This design was run with a modified .lib file in place of the original IHP SG13G2 PDK's. Gate delays, capacitances and power were changed (see the excerpt below), so these are not the results of the original IHP SG13G2. The PDK's .lef, .gds and wire RC files are unchanged.

<file path="config.mk">
export PLATFORM = ihp-sg13g2
export DESIGN_NAME = conv_window_addr_gen
export DESIGN_NICKNAME = d
export VERILOG_FILES = /design/src/rtl/conv_pkg.sv /design/src/rtl/COUNTER_LAB.sv /design/src/rtl/conv_window_addr_gen.sv
export SDC_FILE = /design/constraint.sdc
export NUM_CORES = 1
export LEC_CHECK = 0
export ABC_AREA = 1
export BUFFER_PORTS_ARGS = -buffer_cell sg13g2_buf_2
export CAP_MARGIN = 15
export CORE_ASPECT_RATIO = 0.75
export CORE_MARGIN = 22
export CORE_UTILIZATION = 65
export DETAILED_ROUTE_END_ITERATION = 8
export GPL_TIMING_DRIVEN = 0
export LIB_FILES = /design/modified/sg13g2_stdcell_typ_1p20V_25C.lib
export PLACE_DENSITY = 0.84
export SLEW_MARGIN = 20
export SYNTH_ARGS = -nofsm -noshare
export SYNTH_HDL_FRONTEND = slang
export SYNTH_SLANG_ARGS = --single-unit
</file>
<file path="constraint.sdc">
create_clock -name iCLK -period 3.8 [get_ports iCLK]
set_clock_uncertainty 0.05 [all_clocks]
set_input_delay 0.19 -clock iCLK [delete_from_list [all_inputs] [get_ports iCLK]]
set_output_delay 0.19 -clock iCLK [all_outputs]
set_load 0.01 [all_outputs]
</file>
<file path="src/rtl/conv_pkg.sv">
// rtl/conv_pkg.sv - shared FSM encoding and derived-size helpers for the conv window address generator
//
// Contents:
//   state_e    : IDLE / RUN / DONE encoding of the frame FSM
//   calc_out   : valid-convolution output extent (OW, OH) from image extent and kernel size
//   calc_pool  : pooled extent (PW, PH) from output extent and pooling factor (floor)
//   cnt_w      : register width needed to hold 0..max_val (never below 1 bit)

package conv_pkg;

  typedef enum logic [1:0] {
    ST_IDLE = 2'd0,
    ST_RUN  = 2'd1,
    ST_DONE = 2'd2
  } state_e;

  function automatic int calc_out(input int img, input int k);
    return img - k + 1;
  endfunction

  function automatic int calc_pool(input int o, input int pool);
    return (pool > 0) ? (o / pool) : 0;
  endfunction

  function automatic int cnt_w(input int max_val);
    return (max_val < 1) ? 1 : $clog2(max_val + 1);
  endfunction

endpackage

</file>
<file path="src/rtl/COUNTER_LAB.sv">
// rtl/COUNTER_LAB.sv - wrap counter used for each level of the loop nest
//
// Ports:
//   clk_i   : clock
//   rst_i   : synchronous active-high reset
//   clr_i   : synchronous clear to 0 (wins over en_i)
//   en_i    : advance by one; wraps from MAX back to 0
//   nxt_o   : value the counter holds after this edge
//   wrap_o  : en_i while at MAX, i.e. enable for the next outer level

module COUNTER_LAB #(
  parameter int MAX = 1,
  parameter int W   = 1
) (
  input  logic         clk_i,
  input  logic         rst_i,
  input  logic         clr_i,
  input  logic         en_i,
  output logic [W-1:0] nxt_o,
  output logic         wrap_o
);

  logic [W-1:0] cnt_q;
  logic [W-1:0] cnt_d;
  logic         at_max;

  assign at_max = (cnt_q == W'(MAX));
  assign wrap_o = en_i && at_max;
  assign nxt_o  = cnt_d;

  always_comb begin
    cnt_d = cnt_q;
    if (clr_i) begin
      cnt_d = '0;
    end else if (en_i) begin
      cnt_d = at_max ? '0 : (cnt_q + W'(1));
    end
  end

  always_ff @(posedge clk_i) begin
    if (rst_i) begin
      cnt_q <= '0;
    end else begin
      cnt_q <= cnt_d;
    end
  end

endmodule

</file>
<file path="src/rtl/conv_window_addr_gen.sv">
// rtl/conv_window_addr_gen.sv - read-address generator walking convolution windows with optional 2x2 pool grouping
//
// Ports:
//   iCLK       : clock
//   iRST       : synchronous active-high reset
//   iSTART     : one-cycle frame start request (honoured only when idle)
//   iABORT     : terminate the frame in progress
//   iREADY     : consumer ready; a beat transfers on oVALID && iREADY
//   oVALID     : oADDR carries a valid read address
//   oADDR      : registered read address
//   oWIN_LAST  : last tap of the last channel of a window (accumulator flush)
//   oBUSY      : frame in progress
//   oDONE      : one-cycle pulse after the final beat

module conv_window_addr_gen
  import conv_pkg::*;
#(
  parameter int IMG_W = 14,
  parameter int IMG_H = 18,
  parameter int K     = 3,
  parameter int POOL  = 2,
  parameter int N_CH  = 1,
  parameter int REP   = 112,
  parameter int AW    = 9
) (
  input  logic          iCLK,
  input  logic          iRST,
  input  logic          iSTART,
  input  logic          iABORT,
  input  logic          iREADY,
  output logic          oVALID,
  output logic [AW-1:0] oADDR,
  output logic          oWIN_LAST,
  output logic          oBUSY,
  output logic          oDONE
);

  localparam int OW    = calc_out(IMG_W, K);
  localparam int OH    = calc_out(IMG_H, K);
  localparam int PW    = calc_pool(OW, POOL);
  localparam int PH    = calc_pool(OH, POOL);
  localparam int PLANE = IMG_W * IMG_H;

  localparam int KXW = cnt_w(K - 1);
  localparam int KYW = cnt_w(K - 1);
  localparam int CHW = cnt_w(N_CH - 1);
  localparam int RPW = cnt_w(REP - 1);
  localparam int SBW = cnt_w(POOL * POOL - 1);
  localparam int PXW = cnt_w(PW - 1);
  localparam int PYW = cnt_w(PH - 1);

  if (K < 1 || K > 7) begin : g_bad_k
    $fatal(1, "conv_window_addr_gen: K must be in 1..7");
  end
  if (K > IMG_W || K > IMG_H) begin : g_bad_kernel_fit
    $fatal(1, "conv_window_addr_gen: kernel larger than the image");
  end
  if (POOL < 1 || POOL > 2) begin : g_bad_pool
    $fatal(1, "conv_window_addr_gen: POOL must be 1 or 2");
  end
  if (PW < 1 || PH < 1) begin : g_bad_pooled_size
    $fatal(1, "conv_window_addr_gen: pooled output extent is zero");
  end
  if (AW < $clog2(N_CH * PLANE)) begin : g_bad_aw
    $fatal(1, "conv_window_addr_gen: AW too small for N_CH*IMG_W*IMG_H");
  end

  state_e state_q;
  state_e state_d;

  logic xfer;
  logic clr;
  logic frame_end;

  logic [KXW-1:0] kx_n;
  logic [KYW-1:0] ky_n;
  logic [CHW-1:0] ch_n;
  logic [RPW-1:0] rep_unused;
  logic [SBW-1:0] sub_n;
  logic [PXW-1:0] px_n;
  logic [PYW-1:0] py_n;

  logic kx_wrap;
  logic ky_wrap;
  logic ch_wrap;
  logic rep_wrap;
  logic sub_wrap;
  logic px_wrap;
  logic py_wrap;

  logic [AW-1:0] addr_d;
  logic [AW-1:0] addr_q;
  logic          win_d;
  logic          win_q;

  assign xfer = (state_q == ST_RUN) && iREADY;
  // Abort clears the whole nest so the next start always begins at address 0.
  assign clr  = (state_q == ST_RUN) && iABORT;

  // Innermost to outermost; each wrap enables the next level out.
  COUNTER_LAB #(.MAX(K - 1),        .W(KXW)) u_kx (
    .clk_i(iCLK), .rst_i(iRST), .clr_i(clr), .en_i(xfer),     .nxt_o(kx_n),       .wrap_o(kx_wrap));
  COUNTER_LAB #(.MAX(K - 1),        .W(KYW)) u_ky (
    .clk_i(iCLK), .rst_i(iRST), .clr_i(clr), .en_i(kx_wrap),  .nxt_o(ky_n),       .wrap_o(ky_wrap));
  COUNTER_LAB #(.MAX(N_CH - 1),     .W(CHW)) u_ch (
    .clk_i(iCLK), .rst_i(iRST), .clr_i(clr), .en_i(ky_wrap),  .nxt_o(ch_n),       .wrap_o(ch_wrap));
  COUNTER_LAB #(.MAX(REP - 1),      .W(RPW)) u_rep (
    .clk_i(iCLK), .rst_i(iRST), .clr_i(clr), .en_i(ch_wrap),  .nxt_o(rep_unused), .wrap_o(rep_wrap));
  COUNTER_LAB #(.MAX(POOL*POOL - 1), .W(SBW)) u_sub (
    .clk_i(iCLK), .rst_i(iRST), .clr_i(clr), .en_i(rep_wrap), .nxt_o(sub_n),      .wrap_o(sub_wrap));
  COUNTER_LAB #(.MAX(PW - 1),       .W(PXW)) u_px (
    .clk_i(iCLK), .rst_i(iRST), .clr_i(clr), .en_i(sub_wrap), .nxt_o(px_n),       .wrap_o(px_wrap));
  COUNTER_LAB #(.MAX(PH - 1),       .W(PYW)) u_py (
    .clk_i(iCLK), .rst_i(iRST), .clr_i(clr), .en_i(px_wrap),  .nxt_o(py_n),       .wrap_o(py_wrap));

  // Outermost wrap can only fire when every inner level wraps on the same transfer.
  assign frame_end = py_wrap;

  always_comb begin
    state_d = state_q;
    unique case (state_q)
      ST_IDLE: if (iSTART) state_d = ST_RUN;
      ST_RUN: begin
        if (iABORT) begin
          state_d = ST_IDLE;
        end else if (frame_end) begin
          state_d = ST_DONE;
        end
      end
      ST_DONE: state_d = ST_IDLE;
      default: state_d = ST_IDLE;
    endcase
  end

  always_ff @(posedge iCLK) begin
    if (iRST) begin
      state_q <= ST_IDLE;
    end else begin
      state_q <= state_d;
    end
  end

  // Address is formed from the counters' next values and registered, so it
  // lines up with the counter state and holds while the consumer stalls.
  // Every product has a parameter as one operand.
  always_comb begin
    logic [AW-1:0] sx;
    logic [AW-1:0] sy;
    logic [AW-1:0] row;
    logic [AW-1:0] col;
    sx     = AW'(sub_n) % AW'(POOL);
    sy     = AW'(sub_n) / AW'(POOL);
    row    = AW'(py_n) * AW'(POOL) + sy + AW'(ky_n);
    col    = AW'(px_n) * AW'(POOL) + sx + AW'(kx_n);
    addr_d = AW'(ch_n) * AW'(PLANE) + row * AW'(IMG_W) + col;
    win_d  = (ch_n == CHW'(N_CH - 1)) && (ky_n == KYW'(K - 1)) && (kx_n == KXW'(K - 1));
  end

  always_ff @(posedge iCLK) begin
    if (iRST) begin
      addr_q <= '0;
      win_q  <= 1'b0;
    end else begin
      addr_q <= addr_d;
      win_q  <= win_d;
    end
  end

  assign oVALID    = (state_q == ST_RUN);
  assign oBUSY     = (state_q == ST_RUN);
  assign oDONE     = (state_q == ST_DONE);
  assign oADDR     = addr_q;
  assign oWIN_LAST = win_q;

endmodule

</file>
<file path="ihp-sg13g2_excerpts/config.mk">
# Excerpt of ihp-sg13g2/config.mk
# The design's config.mk overrides what is set with ?=.
export DONT_USE_CELLS += \
sg13g2_lgcp_1 \
sg13g2_sighold \
sg13g2_slgcp_1 \
sg13g2_dfrbp_2
export MIN_ROUTING_LAYER    ?= Metal2
export MAX_ROUTING_LAYER    ?= Metal5
</file>
<file path="ihp-sg13g2_excerpts/tech.lef">
# Excerpt of ihp-sg13g2/lef/sg13g2_tech.lef
LAYER Metal2
  TYPE ROUTING ;
  DIRECTION VERTICAL ;
  PITCH 0.48 ;
  WIDTH 0.20 ;
END Metal2
LAYER Metal3
  TYPE ROUTING ;
  DIRECTION HORIZONTAL ;
  PITCH 0.42 ;
  WIDTH 0.20 ;
END Metal3
LAYER Metal4
  TYPE ROUTING ;
  DIRECTION VERTICAL ;
  PITCH 0.48 ;
  WIDTH 0.20 ;
END Metal4
LAYER Metal5
  TYPE ROUTING ;
  DIRECTION HORIZONTAL ;
  PITCH 0.42 ;
  WIDTH 0.20 ;
END Metal5
# Excerpt of ihp-sg13g2/lef/sg13g2_stdcell.lef
SITE CoreSite
  CLASS CORE ;
  SIZE 0.48 BY 3.78 ;
END CoreSite
</file>
<file path="ihp-sg13g2_excerpts/setRC.tcl">
# Excerpt of ihp-sg13g2/setRC.tcl
# kohm/um and pF/um, for estimates until the routed wires are extracted.
set_layer_rc -layer Metal2 -resistance 2.53519E-03 -capacitance 1.69121E-04
set_layer_rc -layer Metal3 -resistance 1.54329E-03 -capacitance 1.82832E-04
set_layer_rc -layer Metal4 -resistance 6.31424E-04 -capacitance 1.66454E-04
set_layer_rc -layer Metal5 -resistance 6.84051E-04 -capacitance 8.57431E-05
set_wire_rc -signal -resistance 2.07259E-03 -capacitance 1.73072E-04
set_wire_rc -clock -resistance 2.48603E-03 -capacitance 1.44812E-04
</file>
<file path="ihp-sg13g2_excerpts/modified/cells.lib">
/* Modified .lib (not the original IHP SG13G2 values) */
/* Excerpt of the modified library that the flow read. It holds, for a selection of cell families,
   the type with the most instances after synthesis. Some cells of the worst setup path after layout
   are included. Delay tables are given for some arcs of that path, cut to the rows and columns near
   its slews and loads. Where several tables fit an arc's edges, the slowest sets its delay; tables
   that set no delay on this path are left out. Further tables are examples, with their first few
   index points only. Everything else is left out. */
/* /design/modified/sg13g2_stdcell_typ_1p20V_25C.lib (modified) */
library (sg13g2_stdcell_typ_1p20V_25C) {
  delay_model : table_lookup;
  capacitive_load_unit (1,pf);
  leakage_power_unit : "1pW";
  time_unit : "1ns";
  voltage_unit : "1V";
  nom_voltage : 1.2;
  power_lut_template (POWER_7x7ds1) {
    variable_1 : input_transition_time;
    variable_2 : total_output_net_capacitance;
  }
  lu_table_template (TIMING_DELAY_7x7ds1) {
    variable_1 : input_net_transition;
    variable_2 : total_output_net_capacitance;
  }
  power_lut_template (passive_POWER_7x1ds1) {
    variable_1 : input_transition_time;
  }
  cell (sg13g2_a21oi_1) {
    area : 9.072;
    cell_leakage_power : 152.254;
    pin (Y) {
      direction : "output";
      function : "!((A1*A2)+B1)";
      timing () {
        related_pin : "A1";
        timing_sense : negative_unate;
        timing_type : combinational;
        cell_rise (TIMING_DELAY_7x7ds1) {
          index_1 ("0.0186, 0.0966");
          index_2 ("0.001, 0.0234, 0.039");
          values ( \
            "0.0370591, 0.141175, 0.212301", \
            "0.0573918, 0.166818, 0.238279" \
          );
        }
      }
    }
    pin (A1) {
      direction : "input";
      capacitance : 0.00316462;
    }
    pin (A2) {
      direction : "input";
      capacitance : 0.00320196;
    }
    pin (B1) {
      direction : "input";
      capacitance : 0.0030222;
    }
  }
  cell (sg13g2_and2_1) {
    area : 9.072;
    cell_leakage_power : 169.26;
    pin (X) {
      direction : "output";
      function : "(A*B)";
      timing () {
        related_pin : "A";
        timing_sense : positive_unate;
        timing_type : combinational;
        cell_fall (TIMING_DELAY_7x7ds1) {
          index_1 ("0.0186, 0.0966");
          index_2 ("0.001, 0.0234");
          values ( \
            "0.0338283, 0.0673788", \
            "0.0539625, 0.0883494" \
          );
        }
      }
    }
    pin (A) {
      direction : "input";
      capacitance : 0.00239001;
    }
    pin (B) {
      direction : "input";
      capacitance : 0.00238395;
    }
  }
  cell (sg13g2_buf_1) {
    area : 7.2576;
    cell_leakage_power : 142.309;
    pin (X) {
      direction : "output";
      function : "A";
      timing () {
        related_pin : "A";
        timing_sense : positive_unate;
        timing_type : combinational;
        cell_rise (TIMING_DELAY_7x7ds1) {
          index_1 ("0.0186, 0.0966, 0.174");
          index_2 ("0.001, 0.0234");
          values ( \
            "0.0382697, 0.0887925", \
            "0.0638902, 0.114906", \
            "0.0799168, 0.1315" \
          );
        }
      }
    }
    pin (A) {
      direction : "input";
      capacitance : 0.00242183;
    }
  }
  cell (sg13g2_dfrbpq_1) {
    area : 48.9888;
    cell_leakage_power : 658.566;
    pin (Q) {
      direction : "output";
      function : "IQ";
      timing () {
        related_pin : "CLK";
        timing_sense : non_unate;
        timing_type : rising_edge;
        cell_fall (TIMING_DELAY_7x7ds1) {
          index_1 ("0.0186, 0.0966, 0.174");
          index_2 ("0.001, 0.0234");
          values ( \
            "0.158914, 0.215392", \
            "0.197651, 0.254259", \
            "0.223692, 0.28027" \
          );
        }
      }
    }
    pin (CLK) {
      direction : "input";
      capacitance : 0.00221574;
      internal_power () {
        rise_power (passive_POWER_7x1ds1) {
          index_1 ("0.0186, 0.0966, 0.174");
          values ( \
            "0.010384, 0.0100209, 0.0100457" \
          );
        }
      }
    }
    pin (D) {
      direction : "input";
      capacitance : 0.0011357;
    }
    pin (RESET_B) {
      direction : "input";
      capacitance : 0.00406933;
    }
    ff (IQ,IQN) {
      clear : "RESET_B'";
      clocked_on : "CLK";
      next_state : "D";
    }
  }
  cell (sg13g2_inv_1) {
    area : 5.4432;
    cell_leakage_power : 88.8345;
    pin (Y) {
      direction : "output";
      function : "!(A)";
    }
    pin (A) {
      direction : "input";
      capacitance : 0.00243733;
    }
  }
  cell (sg13g2_inv_2) {
    area : 7.2576;
    pin (Y) {
      direction : "output";
      function : "!(A)";
      timing () {
        related_pin : "A";
        timing_sense : negative_unate;
        timing_type : combinational;
        cell_rise (TIMING_DELAY_7x7ds1) {
          index_1 ("0.0966, 0.174");
          index_2 ("0.001, 0.0468");
          values ( \
            "0.0336635, 0.126716", \
            "0.0413265, 0.160105" \
          );
        }
      }
    }
    pin (A) {
      direction : "input";
      capacitance : 0.00482365;
    }
  }
  cell (sg13g2_nand2_1) {
    area : 7.2576;
    cell_leakage_power : 129.181;
    pin (Y) {
      direction : "output";
      function : "!(A*B)";
      internal_power () {
        related_pin : "B";
        rise_power (POWER_7x7ds1) {
          index_1 ("0.0186, 0.0966, 0.174");
          index_2 ("0.001, 0.0234");
          values ( \
            "0.0022826, 0.00245524", \
            "0.00210409, 0.00229595", \
            "0.00224022, 0.00222379" \
          );
        }
      }
    }
    pin (A) {
      direction : "input";
      capacitance : 0.00334768;
    }
    pin (B) {
      direction : "input";
      capacitance : 0.00345462;
    }
  }
  cell (sg13g2_nand2_2) {
    area : 10.8864;
    pin (Y) {
      direction : "output";
      function : "!(A*B)";
      timing () {
        related_pin : "A";
        timing_sense : negative_unate;
        timing_type : combinational;
        cell_rise (TIMING_DELAY_7x7ds1) {
          index_1 ("0.0186, 0.0966");
          index_2 ("0.001, 0.0468");
          values ( \
            "0.0124713, 0.0528828", \
            "0.0237729, 0.0789047" \
          );
        }
      }
    }
    pin (A) {
      direction : "input";
      capacitance : 0.00648628;
    }
    pin (B) {
      direction : "input";
      capacitance : 0.00662723;
    }
  }
  cell (sg13g2_nor2_1) {
    area : 7.2576;
    cell_leakage_power : 151.75;
    pin (Y) {
      direction : "output";
      function : "!(A+B)";
      internal_power () {
        related_pin : "B";
        rise_power (POWER_7x7ds1) {
          index_1 ("0.0186, 0.0966, 0.174");
          index_2 ("0.001, 0.0234, 0.039");
          values ( \
            "0.00184645, 0.0021918, 0.00219388", \
            "0.00177749, 0.00198243, 0.00201179", \
            "0.00190487, 0.00196415, 0.00197988" \
          );
        }
      }
    }
    pin (A) {
      direction : "input";
      capacitance : 0.00240214;
    }
    pin (B) {
      direction : "input";
      capacitance : 0.00230606;
    }
  }
  cell (sg13g2_nor2b_2) {
    area : 12.7008;
    pin (Y) {
      direction : "output";
      function : "!(A+!B_N)";
      timing () {
        related_pin : "A";
        timing_sense : negative_unate;
        timing_type : combinational;
        cell_rise (TIMING_DELAY_7x7ds1) {
          index_1 ("0.0186, 0.0966, 0.174, 0.3294");
          index_2 ("0.001, 0.0468");
          values ( \
            "0.0248847, 0.135204", \
            "0.0415573, 0.163817", \
            "0.0499796, 0.191016", \
            "0.0616826, 0.237868" \
          );
        }
      }
    }
    pin (A) {
      direction : "input";
      capacitance : 0.0044806;
    }
    pin (B_N) {
      direction : "input";
      capacitance : 0.00211757;
    }
  }
  cell (sg13g2_o21ai_1) {
    area : 9.072;
    cell_leakage_power : 154.501;
    pin (Y) {
      direction : "output";
      function : "!((A1+A2)*B1)";
      timing () {
        related_pin : "A2";
        timing_sense : negative_unate;
        timing_type : combinational;
        cell_fall (TIMING_DELAY_7x7ds1) {
          index_1 ("0.0186, 0.0966");
          index_2 ("0.001, 0.0234");
          values ( \
            "0.0255596, 0.0868874", \
            "0.0406676, 0.109682" \
          );
        }
      }
    }
    pin (A1) {
      direction : "input";
      capacitance : 0.00262981;
    }
    pin (A2) {
      direction : "input";
      capacitance : 0.00260567;
    }
    pin (B1) {
      direction : "input";
      capacitance : 0.00250351;
    }
  }
  cell (sg13g2_or2_2) {
    area : 10.8864;
    cell_leakage_power : 312.701;
    pin (X) {
      direction : "output";
      function : "(A+B)";
      timing () {
        related_pin : "B";
        timing_sense : positive_unate;
        timing_type : combinational;
        cell_fall (TIMING_DELAY_7x7ds1) {
          index_1 ("0.0186, 0.0966");
          index_2 ("0.001, 0.0468");
          values ( \
            "0.0628249, 0.106031", \
            "0.0817075, 0.125048" \
          );
        }
      }
    }
    pin (A) {
      direction : "input";
      capacitance : 0.00287363;
    }
    pin (B) {
      direction : "input";
      capacitance : 0.00267185;
    }
  }
  cell (sg13g2_tiehi) {
    area : 7.2576;
    cell_leakage_power : 69.6793;
    pin (L_HI) {
      direction : "output";
      function : "1";
    }
  }
  cell (sg13g2_xnor2_1) {
    area : 14.5152;
    cell_leakage_power : 237.616;
    pin (Y) {
      direction : "output";
      function : "!(A^B)";
    }
    pin (A) {
      direction : "input";
      capacitance : 0.00556557;
    }
    pin (B) {
      direction : "input";
      capacitance : 0.00503743;
    }
  }
  cell (sg13g2_xor2_1) {
    area : 14.5152;
    pin (X) {
      direction : "output";
      function : "(A^B)";
      timing () {
        related_pin : "B";
        timing_sense : positive_unate;
        timing_type : combinational;
        when : "!A";
        cell_rise (TIMING_DELAY_7x7ds1) {
          index_1 ("0.0186, 0.0966");
          index_2 ("0.001, 0.0234");
          values ( \
            "0.0576413, 0.156577", \
            "0.0817555, 0.182364" \
          );
        }
      }
    }
    pin (A) {
      direction : "input";
      capacitance : 0.00568782;
    }
    pin (B) {
      direction : "input";
      capacitance : 0.00508425;
    }
  }
}
</file>
Results with the modified .lib:
# Word-level counts from Yosys, hierarchy flattened
# Cells that the tools add are included.
[word_totals]
register_bits = 32
inputBits = 5
out_inout_bits = 13
word_cells = 76
[op_classes]
addsub = 13
n_mul = 2
eq_ne = 12
mux = 23
bitwise = 2
n_reduce_logical = 14
[op_table]
columns = ["op", "n"]
rows = [
  ["$mux 2", 12],
  ["$mux 3", 6],
  ["$add 5x2->6", 2],
  ["$eq 2x2->1 const B", 6],
  ["$logic_and 1x1->1", 11],
  ["$add 4x1->5", 2],
  ["$add 9x6->9", 1],
  ["$add 9x9->9", 1],
  ["$mul 6x3->8 const B", 1],
  ["$add 7x1->7 const B", 1],
  ["$eq 7x7->1 const B", 1],
  ["$mul 1x6->7 const B", 1],
  ["$mux 7", 1],
  ["$add 2x1->2 const B", 3],
  ["$add 3x1->3 const B", 2],
  ["$eq 3x3->1 const B", 2],
  ["$pmux 2 s2", 1],
  ["$mux 1", 3],
  ["$ne 3x2->1 const B", 1],
  ["$eq 2x1->1 const B", 1],
  ["$logic_not 2->1", 1],
  ["$ne 2x2->1 const B", 1],
  ["$not 1->1", 2],
  ["$reduce_and 2->1", 1],
  ["other kinds (2)", 2],
]

# Longest topological paths before layout
[logic_depth]
word_depth = 15
ltp_mapped = 34
depth_no_buf = 34

# By module
# A second synthesis with hierarchy kept.
[unflattened]
cells_unflattened = 340
area_unflattened_um2 = 4187.6
[modules_own_cells]
columns = ["mod", "instances", "cells_per_inst", "area_per_inst_um2", "seq_area_each_um2"]
rows = [
  ["conv_window_addr_gen", 1, 169, 1937.8, 587.9],
  ["COUNTER_LAB (u_rep)", 1, 56, 765.7, 342.9],
  ["COUNTER_LAB (u_kx ...)", 2, 19, 241.3, 98.0],
  ["COUNTER_LAB (u_px)", 1, 28, 357.4, 147.0],
  ["COUNTER_LAB (u_py)", 1, 24, 313.9, 147.0],
  ["COUNTER_LAB (u_sub)", 1, 16, 215.9, 98.0],
  ["COUNTER_LAB (u_ch)", 1, 9, 114.3, 49.0],
]

# Worst setup path before layout
# OpenSTA, ideal clock, no wires.
[synth_timing]
path_type = "reg-to-reg"
start = "register state_q[1]"
end = "register addr_q[8], in the netlist oADDR[8]"
setup_ps = 119
arrival_time_ps = 1691
required_time_ps = 3631
path_slack_ps = 1940
path_stages_with_launch = 29
n_path_buf = 0
synth_period_minus_slack_ps = 1860
cell_sequence = "dfrbpq_1 inv_4 nand4_1 nor2b_2 nand4_1 nor2b_2 nand3_1 nor2b_2 nand4_1 inv_2 nor2_1 nor3_2 inv_2 nand2_2 nand2_2 nand2_2 nand3_1 nand2_2 o21ai_1 or2_2 nand2_1 xor2_1 nand2_1 nand2_1 nand2_1 nand2_1 nand2_1 and2_1 nor2_2"
[synth_between]
elab_chain_len = 15
elab_cells_between_ends = 29
cone_classes = "add/sub: 6; mul: 2; eq/ne: 1; mux: 12; reduce/logical: 8"
[synth_rtl]
columns = ["item", "line", "source"]
rows = [
  ["start: declaration", "conv_window_addr_gen.sv:68", "state_e state_q;"],
  ["start signal: assignment", "conv_window_addr_gen.sv:139", "state_q <= state_d;"],
  ["$eq 2x1->1 *", "conv_window_addr_gen.sv:96, conv_window_addr_gen.sv:98", ""],
  ["$logic_and 1x1->1", "conv_window_addr_gen.sv:96", "assign xfer = (state_q == ST_RUN) && iREADY;"],
  ["$logic_and 1x1->1 (6 in series)", "COUNTER_LAB.sv:28", "assign wrap_o = en_i && at_max;"],
  ["$mux 3", "COUNTER_LAB.sv:35", "end else if (en_i) begin"],
  ["$mux 3", "COUNTER_LAB.sv:33", "if (clr_i) begin"],
  ["$add 4x1->5", "conv_window_addr_gen.sv:153", "row = AW'(py_n) * AW'(POOL) + sy + AW'(ky_n);"],
  ["$add 5x2->6", "conv_window_addr_gen.sv:153", ""],
  ["$mul 6x3->8", "conv_window_addr_gen.sv:155", "addr_d = AW'(ch_n) * AW'(PLANE) + row * AW'(IMG_W) + col;"],
  ["$add 9x9->9", "conv_window_addr_gen.sv:155", ""],
  ["$add 9x6->9 *", "conv_window_addr_gen.sv:155", ""],
  ["end signal: assignment", "conv_window_addr_gen.sv:164", "addr_q <= addr_d;"],
  ["end: declaration", "conv_window_addr_gen.sv:92", "logic [AW-1:0] addr_q;"],
]
# Every way passes the cells marked *; elsewhere a longest branch is shown, timed or not.
# A chain may end at the register's enable or synchronous reset.

# Final worst setup path
# Ends and elaborated chain as after synthesis.

# Use of the excerpt's cells after synthesis
[synth_cells_by_type]
columns = ["lib_cell", "n", "total_area_um2"]
rows = [
  ["nand2_1", 73, 529.8],
  ["nor2_1", 38, 275.8],
  ["dfrbpq_1", 32, 1567.6],
  ["inv_1", 30, 163.3],
  ["o21ai_1", 16, 145.2],
  ["a21oi_1", 10, 90.7],
  ["and2_1", 9, 81.6],
  ["xnor2_1", 8, 116.1],
  ["inv_2", 7, 50.8],
  ["nand2_2", 5, 54.4],
  ["nor2b_2", 4, 50.8],
  ["buf_1", 2, 14.5],
  ["xor2_1", 1, 14.5],
  ["or2_2", 1, 10.9],
  ["tiehi", 1, 7.3],
  ["types not in the excerpt (11)", 66, 636.9],
  ["total", 303, 3810.2],
]

# Slew, load and delay along the final worst setup path
# With extracted wires. A load is pins plus wire; the timer also models wire resistance, so a delay can differ from the table's value at that load.
[layout_path_start]
path_type = "reg-to-reg"
launch_clock_arrival_ns = 0.1568
[layout_path_arcs]
columns = ["lib_cell", "pins", "edges", "wire_delay_in_ns", "in_slew_ns", "fanout", "output_load_pF", "arc_delay_ns", "t_out_ns"]
rows = [
  ["dfrbpq_1", "CLK->Q", "rise->fall", 0.0000, 0.0251, 2, 0.0134, 0.1934, 0.3502],
  ["inv_4", "A->Y", "fall->rise", 0.0001, 0.0508, 3, 0.0131, 0.0330, 0.3833],
  ["nand4_1", "A->Y", "rise->fall", 0.0001, 0.0260, 4, 0.0153, 0.1064, 0.4898],
  ["nor2b_2", "A->Y", "fall->rise", 0.0000, 0.1198, 3, 0.0152, 0.0838, 0.5736],
  ["nand4_1", "A->Y", "rise->fall", 0.0001, 0.0743, 5, 0.0252, 0.1666, 0.7404],
  ["nor2b_2", "A->Y", "fall->rise", 0.0006, 0.1818, 3, 0.0118, 0.0842, 0.8252],
  ["nand3_1", "A->Y", "rise->fall", 0.0001, 0.0711, 3, 0.0155, 0.0940, 0.9193],
  ["nor2b_2", "A->Y", "fall->rise", 0.0002, 0.0919, 6, 0.0252, 0.1046, 1.0242],
  ["nand4_1", "A->Y", "rise->fall", 0.0002, 0.1019, 3, 0.0172, 0.1338, 1.1582],
  ["inv_2", "A->Y", "fall->rise", 0.0003, 0.1339, 2, 0.0102, 0.0584, 1.2169],
  ["nor2_1", "B->Y", "rise->fall", 0.0001, 0.0460, 1, 0.0051, 0.0328, 1.2498],
  ["nor3_2", "B->Y", "fall->rise", 0.0000, 0.0243, 4, 0.0202, 0.1234, 1.3732],
  ["(+5 left out)", "--", "--", "--", "--", "--", "--", "--", "--"],
  ["nand2_2", "A->Y", "fall->rise", 0.0002, 0.0621, 3, 0.0125, 0.0310, 1.6856],
  ["o21ai_1", "A2->Y", "rise->fall", 0.0001, 0.0298, 2, 0.0094, 0.0510, 1.7367],
  ["or2_2", "B->X", "fall->fall", 0.0001, 0.0466, 3, 0.0124, 0.0804, 1.8172],
  ["nand2_1", "A->Y", "fall->rise", 0.0000, 0.0252, 3, 0.0149, 0.0397, 1.8570],
  ["xor2_1", "B->X", "rise->rise", 0.0002, 0.0439, 2, 0.0098, 0.1047, 1.9619],
  ["nand2_1", "B->Y", "rise->fall", 0.0001, 0.0854, 2, 0.0071, 0.0514, 2.0134],
  ["nand2_1", "A->Y", "fall->rise", 0.0000, 0.0344, 2, 0.0072, 0.0281, 2.0415],
  ["nand2_1", "A->Y", "rise->fall", 0.0000, 0.0284, 2, 0.0076, 0.0374, 2.0790],
  ["nand2_1", "A->Y", "fall->rise", 0.0001, 0.0363, 3, 0.0110, 0.0354, 2.1145],
  ["nand2_1", "A->Y", "rise->fall", 0.0000, 0.0346, 2, 0.0067, 0.0365, 2.1510],
  ["and2_1", "A->X", "fall->fall", 0.0001, 0.0338, 1, 0.0056, 0.0446, 2.1957],
  ["nor2_2", "A->Y", "fall->rise", 0.0000, 0.0173, 1, 0.0034, 0.0373, 2.2331],
]
[layout_capture]
arrival_time_ns = 2.2332
required_time_ns = 3.7897
path_slack_ns = 1.5566

Results with the modified .lib:
==> reports/results.ini <==
[outcome]
outcome=complete, no violations

[sta]
worst_slew_pin_slew_ns=0.4109
max_freq_mhz=445.7
max_slew_margin_pct=83.61
hold_violations=0
drv_fanout=0
period_needed_ns=2.243
fin_crit_sh_pct=59.04
fin_setup_tns_ns=0
final_max_slew_viol_count=0
rsz0062_at_grt=no
finalSetupViolations=0

[yosys]
ys_top_cells_by_area=dfrbpq_1 41%, nand2_1 14%, nor2_1 7.2%
synthCells=303
synth_area_per_cell_um2=12.58
synth-compound-area-share_pct=6.190
ys_top_cells_by_count=73 x nand2_1, 38 x nor2_1, 32 x dfrbpq_1
synth_top_area_cell=dfrbpq_1
synth_most_common_cell=nand2_1
yosysWarnings=1
ys_seq_elements=32
seq_area_frac_synth_pct=41.14
synth.distinct_cells=26
synth_xor_area_share_pct=3.429
netlist_area_um2=3810
synth_comb_area_leader=simple AND/OR/NAND/NOR gates
synth_top_area_share_pct=41.14
yosys.area_share.simple_pct=42.76
synth_ff_type=dfrbpq_1
synthMuxAreaShare_pct=0

[placed_design]
hpwl_um=4829
dp_cells=352
place_congestion=0.5073
port_buffers=17

[die]
chipWidth_um=132.4
tap-cell-count=0
die_h_um=110.3
start_util_pct=67.14
core_area_um2=5675
io_pins=18
dieArea_um2=14600
rows=17

[cts]
root_buffer=buf_4
clock_latency_ns=0.16
cts-hold-fix-buffers=0
tritoncts=done
clk_pin_slew_ns=0.03
numCtsBuffers=9
htreeDepth=3
cts_resized=0
cts_setup_buffers=0
cts.sinks=32
clock_path_buffers=2

[layout]
instances_no_fill=361
fillers=281
area_growth_pct=13.57
antennaDiodeCount=0
finalNetCount=368
drive_gt1_share_pct=13.57

[critical_path]
critPathMaxStageDelay_ns=0.19
crit_slowest_cell=dfrbpq_1
worst_r2r_path_depth=28
path_class=reg2reg
r2r_start=state_q[1]$_SDFFE_PP0P_
arrival_ns=2.23
cp-start-kind=register
r2r-end=oADDR[8]$_SDFF_PP0_
r2r_slack_ns=1.56
path_max_fanout=6
endpoint_kind=register
path_delay_family=simple AND/OR/NAND/NOR gates
cp.required_ns=3.79
crit_top_cell=nand2_1
worst-path-buf-inv=3

[power_and_ir_drop]
ir_worst_vdd_v=0.0009091
powerDensity_nw_per_um2=140.7
p_leak_nw=133.0

[route]
drc=0
firstDrtPassIters=4
avgRoutedWirePerCell_um=16.48
drt_iter0_drc=53
via_per_inst=5.241
num_vias=1892
wirelength_um=5951
antenna_left=0

[global_route]
grt_start_max_net_pins=9
grt_pass1_vias=1938
grt_pass1_wl_um=10300
grt-ovfl-total=0
grt_use_total_pct=6.109
antenna_found_initial=0

[flow_run]
maxCapViolCount=0

[min_path]
worstHoldPathType=in2reg
hold_path_depth=2
hold_end=state_q[1]$_SDFFE_PP0P_
worstHoldStart=iABORT

## layout make-up
class / instances / area (µm²) / area share (%)
inverters: 38 / 225.0 / 5.199
plain buffers: 2 / 14.52 / 0.3354
repair buffers: 18 / 161.5 / 3.732
flip-flops and latches: 32 / 1568 / 36.23
multi-input cells: 230 / 1996 / 46.12
tie cells: 32 / 232.2 / 5.367
clock buffers: 9 / 130.6 / 3.019
## layout by cell type, fill, tap and decap left out
| cell | count |
|---|---|
| nor3_1 | 10 |
| nor4_1 | 2 |
| nor2_2 | 3 |
| tiehi | 32 |
| inv_2 | 7 |
| nor2b_1 | 7 |
| and3_1 | 2 |
| buf_4 | 9 |
| nand4_1 | 4 |
| nand2_1 | 73 |
| and2_1 | 9 |
| nand3_1 | 30 |
| nor2b_2 | 4 |
| xnor2_1 | 8 |
| inv_1 | 30 |
| dfrbpq_1 | 32 |
| inv_4 | 1 |
| o21ai_1 | 16 |
| nor3_2 | 1 |
| buf_2 | 17 |
| nand2_2 | 5 |
| xor2_1 | 1 |
| nand2b_2 | 1 |
| buf_1 | 3 |
| nor2_1 | 38 |
| a21oi_1 | 10 |
| nand2b_1 | 5 |
| or2_2 | 1 |
## metrics by stage
step	util [%]	worst slack (ns)	total power [mW]	hold WS [ns]	instance area, µm²
after floorplan	-	1.940	0.4477	0.1917	4035
final	76.25	1.557	0.6088	0.08878	4327
after CTS	76.25	1.543	0.6121	0.08045	4327
after global routing	76.25	1.296	0.6298	0.07722	4327
after detailed placement	73.95	1.513	0.4544	0.2308	4197
after global placement	73.82	1.578	0.4539	0.2235	4189
## kinds of logic (layout without fill, tap and decap cells)
group	Yosys count	count (layout)
compound gates	26	26
xor+xnor	9	9
buf+inv	40	67
flops	32	32
other cells	1	32
simple gates	195	195
## worst max-delay path by stage
stage | from | to | cells past startpoint
6_report | state_q[1]$_SDFFE_PP0P_ | oADDR[8]$_SDFF_PP0_ | 28
5_1_grt | state_q[1]$_SDFFE_PP0P_ | oADDR[8]$_SDFF_PP0_ | 31
4_1_cts | state_q[1]$_SDFFE_PP0P_ | oADDR[8]$_SDFF_PP0_ | 28
3_5_place_dp | iREADY | oADDR[8]$_SDFF_PP0_ | 28
3_3_place_gp | iREADY | oADDR[8]$_SDFF_PP0_ | 28
2_1_floorplan | state_q[1]$_SDFFE_PP0P_ | oADDR[8]$_SDFF_PP0_ | 28
## metal layers
layer	share of wire (%)	routed length [µm]	GRT usage, %
Metal3	49	2891	10.63
Metal4	2.1	124	0
Metal2	49	2934	14.18
Metal5	0	0	0
## worst register-to-register path, delay by kind of cell, from the launching register on
kind / cells / stage delay (ns)
xor gates and xnor gates: 1 / 0.10
DFF: 1 / 0.19
and+or+nand+nor: 23 / 1.55
AOI/OAI and AO/OA: 1 / 0.05
buffers and inverters: 3 / 0.16
## report_power, final
group          internal [mW]  switching [mW]  total [mW]
clock                 0.0865          0.0705       0.157
combinational        0.00626          0.0129      0.0192
sequential             0.432        0.000859       0.432
total                  0.524          0.0843       0.609
## state kept, by name, indices dropped and copies added, names as in the netlist
name         flops
oADDR            9
u_rep.cnt_q      7
u_px.cnt_q       3
u_py.cnt_q       3
state_q          2
u_kx.cnt_q       2
u_ky.cnt_q       2
u_sub.cnt_q      2
oWIN_LAST        1
u_ch.cnt_q       1
Power figures use the tool's default switching activity.
